--- src/rtl/memory_stage.sv ---
`default_nettype none
// ============================================================================
//  Module      : memory_stage
//  Description : OTTER pipeline Memory stage. Issues loads/stores to data
//                memory over a REQ/ACK handshake, formats load data and store
//                byte-enables, stalls upstream while busy, and holds the
//                Memory/Writeback register.
//  Revision    : 1.0 - initial release
// ============================================================================
module memory_stage (
  input  logic        MEMORY_CLOCK,
  input  logic        MEMORY_RESET,
  input  logic [31:0] EXEC_PC_4,
  input  logic [31:0] EXEC_PC_MEM,
  input  logic [31:0] EXEC_ALU_RESULT,
  input  logic [31:0] EXEC_RS2,
  input  logic [1:0]  EXEC_RF_WR_SEL,
  input  logic        EXEC_REGWRITE,
  input  logic        EXEC_MEMWRITE,
  input  logic        EXEC_MEMREAD2,
  input  logic [2:0]  EXEC_FUNCT3,
  output logic [31:0] DMEM_ADDR,
  output logic [31:0] DMEM_WDATA,
  output logic [3:0]  DMEM_BE,
  output logic        DMEM_REQ,
  output logic        DMEM_WE,
  input  logic [31:0] DMEM_RDATA,
  input  logic        DMEM_ACK,
  output logic        MEM_STALL,
  output logic [31:0] MEM_PC_4,
  output logic [31:0] MEM_PC_MEM,
  output logic [31:0] MEM_ALU_RESULT,
  output logic [31:0] MEM_LOAD_DATA,
  output logic [1:0]  MEM_RF_WR_SEL,
  output logic        MEM_REGWRITE,
  output logic        MEM_MISALIGN
);

  typedef enum logic [0:0] {IDLE = 1'b0, REQ = 1'b1} state_t;

  state_t      state_q, state_d;
  logic [31:0] dmem_addr_q, dmem_wdata_q;
  logic [3:0]  dmem_be_q;
  logic        dmem_req_q, dmem_we_q;
  logic [31:0] pc4_q, pc4_d, pcmem_q, pcmem_d, alu_q, alu_d, load_q, load_d;
  logic [1:0]  rfsel_q, rfsel_d;
  logic        regwr_q, regwr_d, mis_q, mis_d;

  logic        w_mem_op, w_is_byte, w_is_half, w_misalign, w_issue, w_done;
  logic [1:0]  w_lane;
  logic [3:0]  w_be;
  logic [31:0] w_wdata, w_load_fmt;
  logic [7:0]  w_byte;
  logic [15:0] w_half;

  assign w_mem_op  = EXEC_MEMREAD2 | EXEC_MEMWRITE;
  assign w_lane    = EXEC_ALU_RESULT[1:0];
  assign w_is_byte = (EXEC_FUNCT3[1:0] == 2'b00);
  assign w_is_half = (EXEC_FUNCT3[1:0] == 2'b01);

  // Access decode: misalignment, store lane placement and load extraction.
  // Any funct3 size code other than byte/half is handled as a word access.
  always_comb begin
    w_misalign = 1'b0;
    w_be       = 4'b1111;
    w_wdata    = EXEC_RS2;
    if (w_is_byte) begin
      w_be    = 4'b0001 << w_lane;
      w_wdata = {4{EXEC_RS2[7:0]}};
    end else if (w_is_half) begin
      w_misalign = w_lane[0];
      w_be       = 4'b0011 << w_lane;
      w_wdata    = {2{EXEC_RS2[15:0]}};
    end else begin
      w_misalign = |w_lane;
    end
    case (w_lane)
      2'd0:    w_byte = DMEM_RDATA[7:0];
      2'd1:    w_byte = DMEM_RDATA[15:8];
      2'd2:    w_byte = DMEM_RDATA[23:16];
      default: w_byte = DMEM_RDATA[31:24];
    endcase
    w_half = w_lane[1] ? DMEM_RDATA[31:16] : DMEM_RDATA[15:0];
    case (EXEC_FUNCT3)
      3'b000:  w_load_fmt = {{24{w_byte[7]}}, w_byte};
      3'b100:  w_load_fmt = {24'd0, w_byte};
      3'b001:  w_load_fmt = {{16{w_half[15]}}, w_half};
      3'b101:  w_load_fmt = {16'd0, w_half};
      default: w_load_fmt = DMEM_RDATA;
    endcase
  end

  // Handshake FSM next state, stall, and Memory/Writeback register next value.
  always_comb begin
    state_d   = state_q;
    MEM_STALL = 1'b0;
    w_issue   = 1'b0;
    w_done    = 1'b0;
    pc4_d     = EXEC_PC_4;
    pcmem_d   = EXEC_PC_MEM;
    alu_d     = EXEC_ALU_RESULT;
    rfsel_d   = EXEC_RF_WR_SEL;
    regwr_d   = EXEC_REGWRITE;
    load_d    = 32'd0;
    mis_d     = 1'b0;
    case (state_q)
      IDLE: begin
        if (w_mem_op && w_misalign) begin
          regwr_d = 1'b0;
          mis_d   = 1'b1;
        end else if (w_mem_op) begin
          MEM_STALL = 1'b1;
          w_issue   = 1'b1;
          state_d   = REQ;
        end
      end
      REQ: begin
        if (DMEM_ACK) begin
          w_done  = 1'b1;
          state_d = IDLE;
          load_d  = EXEC_MEMREAD2 ? w_load_fmt : 32'd0;
        end else begin
          MEM_STALL = 1'b1;
        end
      end
      default: state_d = IDLE;
    endcase
    // A bubble goes downstream whenever the stage is stalled.
    if (MEM_STALL) begin
      pc4_d   = 32'd0;
      pcmem_d = 32'd0;
      alu_d   = 32'd0;
      rfsel_d = 2'd0;
      regwr_d = 1'b0;
    end
  end

  // State, request registers and Memory/Writeback register.
  always_ff @(posedge MEMORY_CLOCK) begin
    if (MEMORY_RESET) begin
      state_q      <= IDLE;
      dmem_addr_q  <= 32'd0;
      dmem_wdata_q <= 32'd0;
      dmem_be_q    <= 4'd0;
      dmem_req_q   <= 1'b0;
      dmem_we_q    <= 1'b0;
      pc4_q        <= 32'd0;
      pcmem_q      <= 32'd0;
      alu_q        <= 32'd0;
      load_q       <= 32'd0;
      rfsel_q      <= 2'd0;
      regwr_q      <= 1'b0;
      mis_q        <= 1'b0;
    end else begin
      state_q <= state_d;
      pc4_q   <= pc4_d;
      pcmem_q <= pcmem_d;
      alu_q   <= alu_d;
      load_q  <= load_d;
      rfsel_q <= rfsel_d;
      regwr_q <= regwr_d;
      mis_q   <= mis_d;
      if (w_issue) begin
        dmem_addr_q  <= {EXEC_ALU_RESULT[31:2], 2'b00};
        dmem_wdata_q <= w_wdata;
        dmem_be_q    <= w_be;
        dmem_we_q    <= EXEC_MEMWRITE;
        dmem_req_q   <= 1'b1;
      end else if (w_done) begin
        dmem_req_q   <= 1'b0;
      end
    end
  end

  assign DMEM_ADDR      = dmem_addr_q;
  assign DMEM_WDATA     = dmem_wdata_q;
  assign DMEM_BE        = dmem_be_q;
  assign DMEM_REQ       = dmem_req_q;
  assign DMEM_WE        = dmem_we_q;
  assign MEM_PC_4       = pc4_q;
  assign MEM_PC_MEM     = pcmem_q;
  assign MEM_ALU_RESULT = alu_q;
  assign MEM_LOAD_DATA  = load_q;
  assign MEM_RF_WR_SEL  = rfsel_q;
  assign MEM_REGWRITE   = regwr_q;
  assign MEM_MISALIGN   = mis_q;

endmodule
`default_nettype wire
--- config.mk ---
export PLATFORM = ihp-sg13g2
export DESIGN_NAME = memory_stage
export DESIGN_NICKNAME = d
export VERILOG_FILES = /design/src/rtl/memory_stage.sv
export SDC_FILE = /design/constraint.sdc
export NUM_CORES = 1
export LEC_CHECK = 0
export BUFFER_PORTS_ARGS = -buffer_cell sg13g2_buf_2
export CAP_MARGIN = 25
export CORE_ASPECT_RATIO = 1.5
export CORE_MARGIN = 20
export CORE_UTILIZATION = 34
export DETAILED_ROUTE_END_ITERATION = 16
export HOLD_SLACK_MARGIN = 0.1
export SLEW_MARGIN = 10
export SYNTH_ARGS = -nofsm -noshare
export SYNTH_HDL_FRONTEND = slang
export SYNTH_SLANG_ARGS = --single-unit
--- constraint.sdc ---
create_clock -name MEMORY_CLOCK -period 1.1 [get_ports MEMORY_CLOCK]
set_input_delay 0.22 -clock MEMORY_CLOCK [delete_from_list [all_inputs] [get_ports MEMORY_CLOCK]]
set_output_delay 0.22 -clock MEMORY_CLOCK [all_outputs]
set_load 0.01 [all_outputs]
==> results of run 1 <==
[stage by stage]
step / utilization / power [mW] / area, sq um / setup TNS (ns) / hold slack, ns
4_1_cts: 0.557 / 18.8 / 23700 / -0.0232 / 0.102
2_1_floorplan: - / 11.4 / 16400 / -0.149 / 0.298
3_3_place_gp: 0.479 / 12.3 / 20400 / -18.23 / 0.284
6_report: 0.560 / 18.8 / 23800 / 0 / 0.132
5_1_grt: 0.560 / 19.3 / 23800 / -0.473 / 0.104
3_5_place_dp: 0.479 / 12.3 / 20400 / -22.42 / 0.291
[kinds of logic (layout without fill, tap and decap cells)]
| logic type | Yosys count | in the layout | share of synthesized area |
|---|---|---|---|
| mux | 35 | 35 | 0.0428 |
| simple gates | 314 | 314 | 0.174 |
| compound gates | 122 | 122 | 0.0805 |
| flops | 201 | 201 | 0.664 |
| other cells | 2 | 203 | 0.000978 |
| buf+inv | 64 | 646 | 0.0378 |
[synthesized netlist by cell type (14+ instances only)]
cell | number | area (sq um)
mux2_1 | 35 | 635
nor3_1 | 25 | 227
a22oi_1 | 16 | 174
a21oi_1 | 84 | 762
buf_1 | 38 | 276
a21o_1 | 15 | 191
buf_2 | 17 | 154
dfrbpq_1 | 201 | 9850
nor2_1 | 41 | 298
nor2b_1 | 14 | 127
nand2_1 | 120 | 871
and2_1 | 99 | 898
[layout make-up]
cell class / count / area, sq um / share of cell area
repair buffers: 607 / 6600 / 0.277
clock buffers: 34 / 1430 / 0.0602
tie cells: 203 / 1470 / 0.0618
multi-input cells: 471 / 4430 / 0.186
inverters: 4 / 27.2 / 0.00114
clock inverters: 1 / 5.44 / 0.000229
flip-flops and latches: 201 / 9850 / 0.413
[what timing repair did]
item,in CTS,in global routing
gates resized for setup,4,15
pin swaps,3,4
setup endpoints to repair,1,108
hold endpoints to repair,133,1
setup buffers,14,6
hold buffers,108,1
[placed cells by master (no fill, tap or decap), types with 14 or more instances in the layout]
master | Yosys | final
a21o_1 | 15 | 15
a21oi_1 | 84 | 83
a22oi_1 | 16 | 16
and2_1 | 99 | 99
buf_1 | 38 | 69
buf_16 | 0 | 31
buf_2 | 17 | 391
buf_4 | 1 | 18
buf_8 | 4 | 23
dfrbpq_1 | 201 | 200
dlygate4sd3_1 | 0 | 109
mux2_1 | 35 | 35
nand2_1 | 120 | 118
nor2_1 | 41 | 41
nor2b_1 | 14 | 14
nor3_1 | 25 | 25
tiehi | 1 | 201
[where the power goes]
| group | total (mW) | internal [mW] | switching (mW) |
|---|---|---|---|
| Combinational | 2.01 | 1.07 | 0.937 |
| Clock | 6.25 | 4.14 | 2.11 |
| Sequential | 10.5 | 10.4 | 0.105 |
| Total | 18.8 | 15.6 | 3.15 |
[routing by layer]
layer	vias up	part of all wire	routed length (microns)
Metal1	3954	-	-
Metal2	3356	0.56	24100
Metal3	190	0.41	17800
Metal4	3	0.031	1320
Metal5	-	0.00025	11
[worst max-delay path, stage by stage]
cell     delay [ns]
buf_2          0.06
o21ai_1        0.12
buf_2          0.11
nand4_1        0.13
buf_2          0.12
nand2_2        0.04
buf_8          0.07
[state kept, by name, indices dropped and copies added, names as in the netlist, 2 cells and up]
| register | flops |
|---|---|
| DMEM_WDATA | 32 |
| MEM_RF_WR_SEL | 2 |
| MEM_ALU_RESULT | 32 |
| MEM_LOAD_DATA | 32 |
| MEM_PC_MEM | 32 |
| DMEM_ADDR | 30 |
| MEM_PC_4 | 32 |
| DMEM_BE | 4 |
[path summary, 6_finish.rpt]
check                       to  slack (ns)  depth (start not counted)
max                  MEM_STALL       0.002                          7
min          MEM_LOAD_DATA[17]        0.13                          3
max reg2reg            state_q        0.02                         11
min reg2reg       DMEM_ADDR[4]        0.30                          2
==> results.md, run 1 <==
- Initial Utilization: 0.349
- Routed vias: 7503
- Clk Latency, worst-skew pair: slightly below 0.3 ns
- CTS buffer count: 31
- Hold Crit Start: DMEM_RDATA[17]
- Nets@finish: 1690
- Final wirelength: approximately 43000 microns
- H-tree Lvls: 2
- CP Class: input port to output pin
- Post-DRT Antenna Nets: 0
- R2R Path Start: state_q
- Final non-filler cell total: about 1500
- HPWL Detailed: between 30000 and 40000 microns
- Placement Rows: 66
- Pins over their fanout limit: 0
- Data required time of the worst path: ~0.88 ns
- Fin. max-slew vios: 0
- Fin crit period: 1.10 ns
- Status: finished, final reports clean
- Share of cells above drive strength 1: 0.308
- Antenna violations before repair: 0
- Largest net degree at the start of global routing: 9
- Pre-CTS setup slack: -0.175 ns
- Tcrit/Tclk final: 0.998
- Die Y: between 200 and 300 microns
- # DRC: 0
- Max_cap viols: 0
- RSZ-0062 raised after global routing: yes
- GR Overflow Total: 0
- DIE AREA: a little over 0.06 sq mm
- Part of the Yosys area used for sequential elements: 0.664
- Fillers: between 2000 and 2500
- CP endpoint kind: output pin
- Measured slew at the worst slew-check pin: approximately 0.24 ns
- Num tapcells: 0
- I/O pin cnt: between 300 and 400
- First-pass GRT wire length: slightly above 60000 microns
- GR Layer Usage Metal4: 0.00175
- I/O Buffers: 371
- Hold WC Path Type: input port to flip-flop
- Syn_area_per_cell: between 20 and 25 sq um
- Register bit total from synthesis: between 200 and 250
- Worst Slack Setup Final: approximately 0.0021 ns
- Routed vias/inst: 4.93
- Distinct cells, synth: 28
- CTS tree: built
- Slew margin rel.: 0.903
- Initial drt markers: ~510
- PD cells: 789 mW/mm^2
- Mapped Area: approximately 0.015 sq mm
- Root buffer cell: buf_8
- Clock skew: between 0.003 and 0.004 ns
- Die X-Extent: roughly 210 microns
- Vias in the first global route: slightly below 8000
- Gpl congestion: approximately 0.6
- Clk pin slew, worst setup/hold paths: about 0.03 ns
- Diode count: 0
- Num Clock Sinks: 201
- Metal2 Resource Use GR: 0.239
- GRT Total Usage: 0.0895
- Most used DFF post-synth: dfrbpq_1
- CP startpoint: EXEC_ALU_RESULT[1]
- Metal3 Use GR: 0.129
- Max Clk Rate: 911 MHz
- Synth Instances: 738
- Leak pwr: about 1400 nW
- Peak VDD IR: ~7500 uV
- Final Hold Fails: 0
- CP Launch Type: input port
- Worst EP arrival: about 0.88 ns
- Clock Tree Buf Depth: 3
- Area grow syn2layout: 60.5%
- Crit-path max FO: 3
- Synth Warn #: 1
- Final setup vio count: 0
- Wire per inst: 28.4 microns
- Core box area: ~0.043 sq mm
- Most Used Layer, Global Route: Metal2
- Pre-antenna DRT Iters: 5
- Placed insts: 1358
Note: power is estimated with default switching activity, not from simulation.
==> run 2, diff against run 1 <==
--- a/config.mk
+++ b/config.mk
@@ -8,8 +8,8 @@
 export BUFFER_PORTS_ARGS = -buffer_cell sg13g2_buf_2
 export CAP_MARGIN = 25
 export CORE_ASPECT_RATIO = 1.5
-export CORE_MARGIN = 20
-export CORE_UTILIZATION = 34
+export CORE_MARGIN = 25
+export CORE_UTILIZATION = 33
 export DETAILED_ROUTE_END_ITERATION = 16
 export HOLD_SLACK_MARGIN = 0.1
 export SLEW_MARGIN = 10
==> results.md, run 2 (synthesized netlist as in run 1, its figures left out) <==
- Initial drt markers: 416 (-19%)
- Finished Core Util: 0.541 (-0.0196)
- Fin. max-slew vios: 0 (unchanged)
- CP endpoint kind: output pin
- Nets@finish: 1692 (+0.12%)
- CP Launch Type: flip-flop
- Measured slew at the worst slew-check pin: 0.335 ns (+0.0917 ns)
- Peak VDD IR: 8670 uV (+16%)
- Wire per inst: 31.1 microns (+9.6%)
- Num tapcells: 0 (unchanged)
- Pins over their fanout limit: 0 (unchanged)
- Largest net degree at the start of global routing: 9 (unchanged)
- Worst EP arrival: 0.89 ns (about the same)
- DIE AREA: 0.0691 sq mm (+11%)
- PD cells: 791 mW/mm^2 (+0.29%)
- Diode count: 0 (unchanged)
- Final Hold Fails: 0 (unchanged)
- Leak pwr: 1480 nW (+8.1%)
- Crit-path max cell delay: 0.19 ns (+0.06 ns)
- Status: complete, but fails checks
- Clock skew: 0.00733 ns (+0.00401 ns)
- Slew margin rel.: 0.867 (-0.0366)
- Final wirelength: 47300 microns (+9.7%)
- # DRC: 0 (unchanged)
- Clk pin slew, worst setup/hold paths: 0.03 ns (about the same)
- CP max stage cell: dfrbpq_2
- HPWL Detailed: 36600 microns (+7.8%)
- CP Class: flip-flop to output pin
- R2R depth: 7 (-4)
- Hold WC Path Type: input port to flip-flop
- Die Y: 310 microns (+4.7%)
- Reg-to-reg setup timing slack: 0.01 ns (about the same)
- Initial Utilization: 0.335 (-0.0140)
- Crit-path max FO: 2 (-1)
- I/O Buffers: 371 (unchanged)
- Pint: 15.7 mW (+0.17%)
- Share of cells above drive strength 1: 0.314 (+0.00550)
- Root buffer cell: buf_8
- Clock network power share: 0.335 (+0.002)
- Placement Rows: 68 (+3.0%)
- RSZ-0062 raised after global routing: yes
- Sw power: 3.28 mW (+4.1%)
- First-pass GRT wire length: 66000 microns (+5.9%)
- Most common cell after layout, fill and taps aside: buf_2
- Most frequent cells in the layout: buf_2 (394), tiehi (201), dfrbpq_1 (200)
- Worst path buffer plus inverter count: 3 (-1)
- Die X-Extent: 223 microns (+6.0%)
- Vias in the first global route: 7882 (+1.3%)
- Clk Latency, worst-skew pair: 0.30 ns (about the same)
- Worst Slack Setup Final: -0.00934 ns (-0.0115 ns)
- Final non-filler cell total: 1523 (+0.13%)
- Final setup vio count: 1 (+1)
- Data required time of the worst path: 0.88 ns (about the same)
- Post-DRT Antenna Nets: 0 (unchanged)
- Reg2reg end: DMEM_ADDR[24]
- I/O pin cnt: 374 (unchanged)
- Max_cap viols: 0 (unchanged)
- CTS buffer count: 31 (unchanged)
- CP cell instances: buf_1, nand2b_1, buf_2, nand2_2, buf_8
- Hold Crit Start: DMEM_RDATA[21]
- GR Overflow Total: 0 (unchanged)
- Antenna violations before repair: 0 (unchanged)
- Routed vias/inst: 5.00 (+1.4%)
- Gpl congestion: 0.570 (-3.7%)
- Setup TNS: -0.00934 ns (-0.00934 ns)
- Max Clk Rate: 901 MHz (-1.0%)
- H-tree Lvls: 2 (unchanged)
- Failing checks: negative setup slack
- Comb power frac: 0.110 (+0.003)
- Core box area: 0.0443 sq mm (+4.2%)
- Routed vias: 7616 (+1.5%)
- Hold path depth: 3 (unchanged)
- Clock Tree Buf Depth: 3 (unchanged)
- GRT Total Usage: 0.0872 (-0.00237)
- Pre-antenna DRT Iters: 4 (-1)
- Placed insts: 1365 (+0.52%)
- Tcrit/Tclk final: 1.01 (+0.0104)
- Area grow syn2layout: 61.4%
- Num Clock Sinks: 201 (unchanged)
- Switching power share of the total: 0.173 (+0.00545)
- Min Hold Slack: 0.127 ns (-0.00524 ns)
- R2R Path Start: state_q
- Reg power frac: 0.555 (-0.005)
- Sink of the worst hold path: MEM_LOAD_DATA[21]
- Largest delay contributor family on the critical path: buffers and inverters
- Fin crit period: 1.11 ns (+0.0115 ns)
- CTS tree: built
[run 2: worst max path at each step]
stage / slack, ns / cells past startpoint / end / from
6_report: -0.009 / 5 / MEM_STALL / state_q
5_1_grt: -0.11 / 5 / MEM_STALL / state_q
4_1_cts: -0.09 / 6 / MEM_STALL / state_q
3_5_place_dp: -0.21 / 7 / DMEM_ADDR[28] / EXEC_ALU_RESULT[1]
3_3_place_gp: -0.21 / 7 / DMEM_ADDR[20] / EXEC_ALU_RESULT[1]
2_1_floorplan: -0.007 / 8 / MEM_PC_4[10] / EXEC_ALU_RESULT[1]
[run 2: area by class of cell]
class                   instances  area [sq um]
clock buffers                  34          1430
clock inverters                 1          5.44
fillers                      2359         20300
inverters                       4          27.2
multi-input cells             471          4450
flip-flops and latches        201          9850
tie cells                     203          1470
repair buffers                609          6720
[run 2: worst reg2reg max path: stages (launching register included)]
cell      delay [ns]
dfrbpq_2        0.19
inv_4           0.03
buf_1           0.10
and4_2          0.27
buf_8           0.12
buf_4           0.11
nand2_1         0.06
a21oi_1         0.08
[run 2: power by group through the flow]
stage,Combinational [mW],Clock [mW],Sequential [mW]
after floorplan,0.701,0,10.7
after detailed placement,1.71,0,10.6
after global routing,2.26,6.71,10.5
after CTS,2.03,6.41,10.5
final,2.08,6.35,10.5
after global placement,1.69,0,10.6
[run 2: per-layer routing]
metal	vias up	GRT usage	routed length (microns)
Metal3	134	0.128	20000
Metal2	3519	0.228	26300
Metal4	0	0.00155	1100
Metal5	-	0	0
Metal1	3963	-	-
[run 2: per-stage QoR]
stage          worst slack (ns)  area, sq um  power [mW]
4_1_cts                 -0.0889        23800        19.0
6_report               -0.00934        24000        18.9
5_1_grt                  -0.106        24000        19.5
2_1_floorplan          -0.00747        16400        11.4
3_5_place_dp             -0.214        20400        12.3
3_3_place_gp             -0.211        20400        12.3
[run 2: repair_timing]
item,4_1_cts,5_1_grt
setup buffers,11,2
endpoints found under the setup margin,1,173
hold buffers,108,6
gates resized for setup,21,16
hold endpoints to repair,134,6
pin swaps,10,2
